File: src/rtl/hazard_ctrl.sv
// hazard_ctrl: tracks EX/MEM/WB destination registers for the 5-stage pipeline,
// drives ID operand forwarding selects, load-use / branch-compare stalls and
// the IF/ID flush on taken branches and jumps.
module hazard_ctrl (
  input  logic        clk,
  input  logic        rst,
  input  logic        id_valid,
  input  logic [4:0]  id_rs,
  input  logic [4:0]  id_rt,
  input  logic        id_uses_rs,
  input  logic        id_uses_rt,
  input  logic        id_is_branch,
  input  logic        id_is_jump,
  input  logic        id_branch_taken,
  input  logic        id_reg_write,
  input  logic        id_mem_read,
  input  logic [4:0]  id_reg_des,
  output logic [1:0]  fwd_a,
  output logic [1:0]  fwd_b,
  output logic        pc_write,
  output logic        ifid_write,
  output logic        idex_bubble,
  output logic        ifid_flush,
  output logic [15:0] stall_cnt,
  output logic [15:0] flush_cnt
);

  localparam int unsigned RegW = 5;
  localparam int unsigned CntW = 16;
  localparam int unsigned SelW = 2;

  localparam logic [SelW-1:0] PortSel1 = 2'b00;  // register file
  localparam logic [SelW-1:0] PortSel2 = 2'b01;  // EX ALU result
  localparam logic [SelW-1:0] PortSel3 = 2'b10;  // MEM result
  localparam logic [SelW-1:0] PortSel4 = 2'b11;  // WB write data

  typedef struct packed {
    logic            valid;
    logic            reg_write;
    logic            mem_read;
    logic [RegW-1:0] des;
  } slot_t;

  slot_t ex_q, mem_q, wb_q;
  slot_t ex_d, mem_d, wb_d;

  logic [CntW-1:0] stall_cnt_q, stall_cnt_d;
  logic [CntW-1:0] flush_cnt_q, flush_cnt_d;

  logic stall_c;
  logic flush_c;
  logic [SelW-1:0] sel_a_c, sel_b_c;

  logic ex_hit_a, ex_hit_b, mem_hit_a, mem_hit_b, wb_hit_a, wb_hit_b;
  logic ex_hit, mem_hit;

  // A source hits a slot when that slot will write the same non-zero register
  function automatic logic slot_hit(input slot_t s, input logic [RegW-1:0] src,
                                    input logic uses);
    return s.valid & s.reg_write & (s.des == src) & (src != RegW'(0)) & uses;
  endfunction

  // Hazard detection and forward select priority EX > MEM > WB > regfile
  always_comb begin
    ex_hit_a  = slot_hit(ex_q,  id_rs, id_uses_rs);
    ex_hit_b  = slot_hit(ex_q,  id_rt, id_uses_rt);
    mem_hit_a = slot_hit(mem_q, id_rs, id_uses_rs);
    mem_hit_b = slot_hit(mem_q, id_rt, id_uses_rt);
    wb_hit_a  = slot_hit(wb_q,  id_rs, id_uses_rs);
    wb_hit_b  = slot_hit(wb_q,  id_rt, id_uses_rt);
    ex_hit    = ex_hit_a | ex_hit_b;
    mem_hit   = mem_hit_a | mem_hit_b;

    stall_c = ~rst & id_valid &
              ((ex_hit & ex_q.mem_read) |
               (ex_hit & id_is_branch) |
               (mem_hit & mem_q.mem_read & id_is_branch));

    // A stalled branch/jump keeps its flush until the stall clears
    flush_c = ~rst & id_valid & ~stall_c &
              (id_is_jump | (id_is_branch & id_branch_taken));

    sel_a_c = PortSel1;
    if (ex_hit_a)       sel_a_c = PortSel2;
    else if (mem_hit_a) sel_a_c = PortSel3;
    else if (wb_hit_a)  sel_a_c = PortSel4;

    sel_b_c = PortSel1;
    if (ex_hit_b)       sel_b_c = PortSel2;
    else if (mem_hit_b) sel_b_c = PortSel3;
    else if (wb_hit_b)  sel_b_c = PortSel4;
  end

  // Output drive; reset forces the free-running pipeline values
  always_comb begin
    fwd_a       = PortSel1;
    fwd_b       = PortSel1;
    pc_write    = 1'b1;
    ifid_write  = 1'b1;
    idex_bubble = 1'b0;
    ifid_flush  = 1'b0;
    if (!rst) begin
      if (id_valid) begin
        fwd_a = sel_a_c;
        fwd_b = sel_b_c;
      end
      pc_write    = ~stall_c;
      ifid_write  = ~stall_c;
      idex_bubble = stall_c;
      ifid_flush  = flush_c;
    end
  end

  // Next slot contents and saturating counters
  always_comb begin
    ex_d        = '0;
    mem_d       = ex_q;
    wb_d        = mem_q;
    stall_cnt_d = stall_cnt_q;
    flush_cnt_d = flush_cnt_q;
    if (!stall_c) begin
      ex_d.valid     = id_valid;
      ex_d.reg_write = id_reg_write & (id_reg_des != RegW'(0));
      ex_d.mem_read  = id_mem_read;
      ex_d.des       = id_reg_des;
    end
    if (stall_c && (stall_cnt_q != {CntW{1'b1}}))
      stall_cnt_d = stall_cnt_q + CntW'(1);
    if (flush_c && (flush_cnt_q != {CntW{1'b1}}))
      flush_cnt_d = flush_cnt_q + CntW'(1);
  end

  // Slot and counter registers
  always_ff @(posedge clk or posedge rst) begin
    if (rst) begin
      ex_q        <= '0;
      mem_q       <= '0;
      wb_q        <= '0;
      stall_cnt_q <= '0;
      flush_cnt_q <= '0;
    end else begin
      ex_q        <= ex_d;
      mem_q       <= mem_d;
      wb_q        <= wb_d;
      stall_cnt_q <= stall_cnt_d;
      flush_cnt_q <= flush_cnt_d;
    end
  end

  assign stall_cnt = stall_cnt_q;
  assign flush_cnt = flush_cnt_q;

endmodule

File: config.mk
export PLATFORM = asap7
export DESIGN_NAME = hazard_ctrl
export DESIGN_NICKNAME = d
export VERILOG_FILES = /design/src/rtl/hazard_ctrl.sv
export SDC_FILE = /design/constraint.sdc
export NUM_CORES = 1
export LEC_CHECK = 0
export ABC_AREA = 1
export BUFFER_PORTS_ARGS = -buffer_cell BUFx2_ASAP7_75t_R
export CAP_MARGIN = 15
export CORE_MARGIN = 1.5
export CORE_UTILIZATION = 60
export CORNER = BC
export DETAILED_ROUTE_END_ITERATION = 7
export GPL_TIMING_DRIVEN = 0
export HOLD_SLACK_MARGIN = 15.0
export PLACE_DENSITY = 0.9
export SLEW_MARGIN = 30
export SYNTH_ARGS = -nofsm -noshare
export SYNTH_HDL_FRONTEND = slang
export SYNTH_SLANG_ARGS = --single-unit
export TNS_END_PERCENT = 30
File: constraint.sdc
# times in ps, capacitances in fF
create_clock -name clk -period 360 [get_ports clk]
set_input_delay 54 -clock clk [delete_from_list [all_inputs] [get_ports clk]]
set_output_delay 54 -clock clk [all_outputs]
set_load 5 [all_outputs]
-- Word level (Yosys, flattened, before mapping)
Index checks and enable logic that the tools add are counted.
- flip-flop bits (word level): 55
- output and inout port bits: 40
- word-level logic and storage cells: 80
- add/subtract/negate cells: 2
- equal/unequal tests: 8
- multiplexer cells: 14
- bitwise operators: 38
- reductions and logical operators: 5
- operators with widths (cell ; count):
    $add A16 B1 Y16 const B ; 2
    $ne A16 B16 Y1 const B ; 2
    $and A1 B1 Y1 ; 31
    $eq A5 B5 Y1 ; 6
    $mux W2 ; 10
    $reduce_bool A5 Y1 ; 3
    $mux W8 ; 1
    $or A1 B1 Y1 ; 5
    $mux W1 ; 3
    $logic_and A1 B1 Y1 ; 2
    $not A1 Y1 ; 2

-- Longest topological paths before layout
- word-level depth: 13
- gate-level depth with buffers: 12

-- Least setup slack after synthesis
OpenSTA, ideal clock, no wires.
- path type: input port to output port
- from: input id_rs[4]
- to: output pc_write
- arrival: 204.9 ps
- data required time: 306.0 ps
- path slack: 101.1 ps
- cell stages on the path: 10
- buffers on the path: 3
- path through: XNOR2x2 NOR2x1 NAND2x1 NOR2x1 OAI21x1 AOI21x1 BUFx6f INVx4 BUFx6f BUFx2
- word-level cells in the longest chain between the ends: 11
- ends and longest elaborated chain (element ; line ; text):
    from (decl) ; 8 ; input logic [4:0] id_rs,
    $eq A5 B5 Y1 ; 60 ; return s.valid & s.reg_write & (s.des == src) & (src != RegW'(0)) & uses;
    $and A1 B1 Y1 (3 in a row) ; 60 ;
    $or A1 B1 Y1 (on tied branches) ; 71, 72 ;
    $and A1 B1 Y1 (on tied branches) ; 75, 76, 77 ;
    $or A1 B1 Y1 / $and A1 B1 Y1 (equally long branches) ; 75, 77 ;
    $or A1 B1 Y1 * ; 76 ; (ex_hit & id_is_branch) |
    $and A1 B1 Y1 * ; 74 ; stall_c = ~rst & id_valid &
    $not A1 Y1 * ; -- ;
    $mux W1 * ; -- ;
    to (decl) ; 20 ; output logic pc_write,
Mark *: on every way between the ends. The rest lies on a longest branch, timed or not.

-- Worst setup path after layout
- from: register mem_q[4] in the netlist's numbering
- to: output pc_write
- word-level cells in the longest chain between the ends: 11
- ends and longest elaborated chain (element ; line ; text):
    from (decl) ; 44 ; slot_t ex_q, mem_q, wb_q;
    from (signal assigned) ; 143 ; mem_q <= mem_d;
    $eq A5 B5 Y1 ; 60 ;
    $and A1 B1 Y1 (3 in a row) ; 60 ;
    $or A1 B1 Y1 * ; 72 ; mem_hit = mem_hit_a | mem_hit_b;
    $and A1 B1 Y1 * (2 in a row) ; 77 ; (mem_hit & mem_q.mem_read & id_is_branch));
    $or A1 B1 Y1 * ; 76 ;
    $and A1 B1 Y1 * ; 74 ;
    $not A1 Y1 * ; 107 ; pc_write = ~stall_c;
    $mux W1 * ; 102 ; if (!rst) begin
Marked as above.

==> summary.md <==
| Metric | Value |
|---|---|
| Run status | completed |
| Hold Fails Final Rpt | 0 |
| Fin crit period | between 300 and 400 ps |
| Most frequent cells in the layout | BUFx2 (73), DFFASRHQNx1 (55), TIEHIx1 (55), INVx1 (53), OAI21x1 (37) |
| Slew HR | 68.66% |
| Post-CTS setup buffers | 0 |
| Post-Synthesis Cells | roughly 380 |
| DR vias/cell | around 6 |
| Final setup vio count | 0 |
| Max cap viols | 0 |
| Worst-margin pin slew | around 100 ps |
| H-tree levels | 2 |
| CP max FO | 11 |
| Starting DRC count in detailed routing | 53 |
| Compound-Gate Fraction of Synth Area | a little over a tenth |
| Detail Placement HPWL | approximately 800 um |
| Port bufs | 64 |
| CTS clk-pin slew, worst paths | 34 ps |
| Pwr per Cell Area | ~6400 mW/mm2 |
| Antenna cell count | 0 |
| Register area share after synthesis | 36.73% |
| Maximum clock insertion buffer count | 2 |
| Final WS setup | about 27 ps |
| Setup tns final | 0 ps |
| Highest metal used | M5 |
| I/O Pins | 65 |
| Simple-gate share of the synthesized area | a little under a third |
| Routed wl M3 | 495 um |
| Total number of vias | about 3500 |
| Vias in the first global route | ~3400 |
| Max rail drop VDD | around 2200 uV |
| Finished Layout Cells | about 580 |
| Max Slew Vio Count | 0 |
| Clock Latency Late Sink | roughly 43 ps |
| First-pass GRT wire length | between 1.5 and 2 mm |
| Wirelength per Cell | about 1.7 um |
| Row cnt | 35 |
| Total Routed Length | approximately 960 um |
| Hold buffer count at cts | 0 |
| Total Routing Usage GR | about 7.5% |
| F_max | 3003 MHz |
| Critical path required time | 306 ps |
| Chip Width | approximately 13 um |
| Placed instance count | about 570 |
| Yosys Warn Count | 1 |
| Largest net degree at the start of global routing | 30 |
| CTS Buf Count | 5 |
| M2 wire length | roughly 360 um |
| Post-synthesis xor/xnor area fraction | roughly 14% |
| Grt ovf | 0 |
| RSZ-0062 raised after global routing | no |
| Root Buffer | BUFx2 |
| Largest family of logic cells by synthesized area | simple AND/OR/NAND/NOR gates |
| Post_cts resized | 0 |
| Initial core utilization | between 60% and 70% |
| Count of cell types in the netlist | 34 |
| Syn_area_per_cell | 0.1502 um2 |
| Adder-cell share of the synthesized area | 0% |
| Die Height | about 13 um |
| Gpl congestion | between 0.5 and 0.6 |
| Worst setup SP type | register |
| Crit path DAT | 279 ps |
| Setup CP Type | reg2out |
| Core ar. | just over 90 um2 |
| Leakage power | 38.24 nW |
| Period utilization | ~92% |
| DR DRC count | 0 |
| CTS tree | done |
| Final Power | roughly 430 uW |
| Final net count | 530 |
| Share of layout cells above drive strength 1 | between 30% and 40% |
| Cell Area, Synth | ~57 um2 |
| Drt first pass iters | 3 |
| Area delta synth->final | 17.60% |
| Routed Antenna Nets | 0 |
| M4 Routed Length | just over 80 um |
| Leading cell type in the layout, fill and taps excluded | BUFx2 |
| Crit. End Element | primary output |
| Pre-CTS WS | a little over 60 ps |
| Clock net sink count | between 50 and 60 |
| Final core occ | between 70% and 80% |
| Post-Route Skew | 4.731 ps |
| DIE AREA | between 150 and 200 um2 |
| Hold Path Class | in2reg |
| Synthesis-stage register bit count | 55 |
==> synthesized netlist by cell type (all sizes together) <==
cell,instances,share of area (%)
AND3,4,0.64
NAND3,22,7.1
XNOR2,22,6.3
NOR2,42,7.1
DFFASRHQN,55,37
NOR3,3,1.5
OAI22,1,0.26
OA211,1,0.21
AO21,5,0.77
OR4,2,0.36
NAND2,56,11
XOR2,29,8.2
OR3,1,0.15
INV,64,5.3
BUF,9,2.3
OAI21,37,7.6
AND4,2,0.36
AOI21,7,1.4
AND2,11,1.7
OR5,2,0.41
TIEHI,1,0.077
OR2,1,0.15
AO221,1,0.26
==> per-stage QoR <==
| stage | hold slack, ps | cell area (um2) |
|---|---|---|
| floorplan | 34.38 | 59.12 |
| global placement | 34.94 | 65.83 |
| detailed placement | 36.24 | 66.16 |
| CTS | 16.90 | 66.67 |
| global route | 17.36 | 66.75 |
| finish | 20.11 | 66.75 |
==> critical path: stages (launching register included) <==
cell         delay, ps
DFFASRHQNx1         57
XNOR2x2             25
NOR2x1              10
NAND2x1             15
NOR2x1              13
OAI21x1             19
AOI21x1             14
BUFx6f              21
INVx4               10
BUFx6f              16
BUFx2               14
BUFx2               18
==> layout make-up <==
type	instances	area (um2)
Inverter	64	3.003
Buffer	9	1.283
Clock buffer	6	0.4374
Multi-Input combinational cell	249	31.59
Timing Repair Buffer	66	5.059
Clock inverter	1	0.07290
Tap cell	70	2.041
Sequential cell	55	20.85
Fill cell	438	24.60
Tie cell	55	2.406
==> flip-flops by register name, indices dropped and copies added (netlist names) <==
register,cells
flush_cnt,16
stall_cnt,16
mem_q,8
wb_q,7
ex_q,8
==> path summary, 6_finish.rpt <==
kind / start / endpoint / slack, ps / cells after the start
max: mem_q[4]$_DFF_PP0_ / pc_write / 27 / 11
min: id_reg_des[2] / ex_q[2]$_DFF_PP0_ / 20 / 2
max reg2reg: stall_cnt[0]$_DFFE_PP0P_ / stall_cnt[2]$_DFFE_PP0P_ / 114 / 8
min reg2reg: ex_q[5]$_DFF_PP0_ / mem_q[5]$_DFF_PP0_ / 33 / 1
max in group asynchronous: rst / flush_cnt[12]$_DFFE_PP0P_ / 269 / 3
min in group asynchronous: rst / stall_cnt[15]$_DFFE_PP0P_ / 28 / 2
==> layer usage <==
metal,up-vias,global-route usage [%]
M5,0,1.600
M6,0,0
M1,1346,-
M2,1916,16.31
M4,31,2.358
M7,-,0
M3,184,16.06
==> where the power goes <==
group / internal [mW] / switching [mW]
registers: 0.173 / 0.0164
logic: 0.0617 / 0.0811
clock network: 0.0243 / 0.0699
total: 0.259 / 0.167
==> cells by family (layout without fill, tap and decap cells) <==
group | after synthesis | in the layout
flops | 55 | 55
xor+xnor | 51 | 51
buf+inv | 73 | 146
simple gates | 146 | 146
other cells | 1 | 55
compound gates | 52 | 52
(Power assumes the default switching activity.)
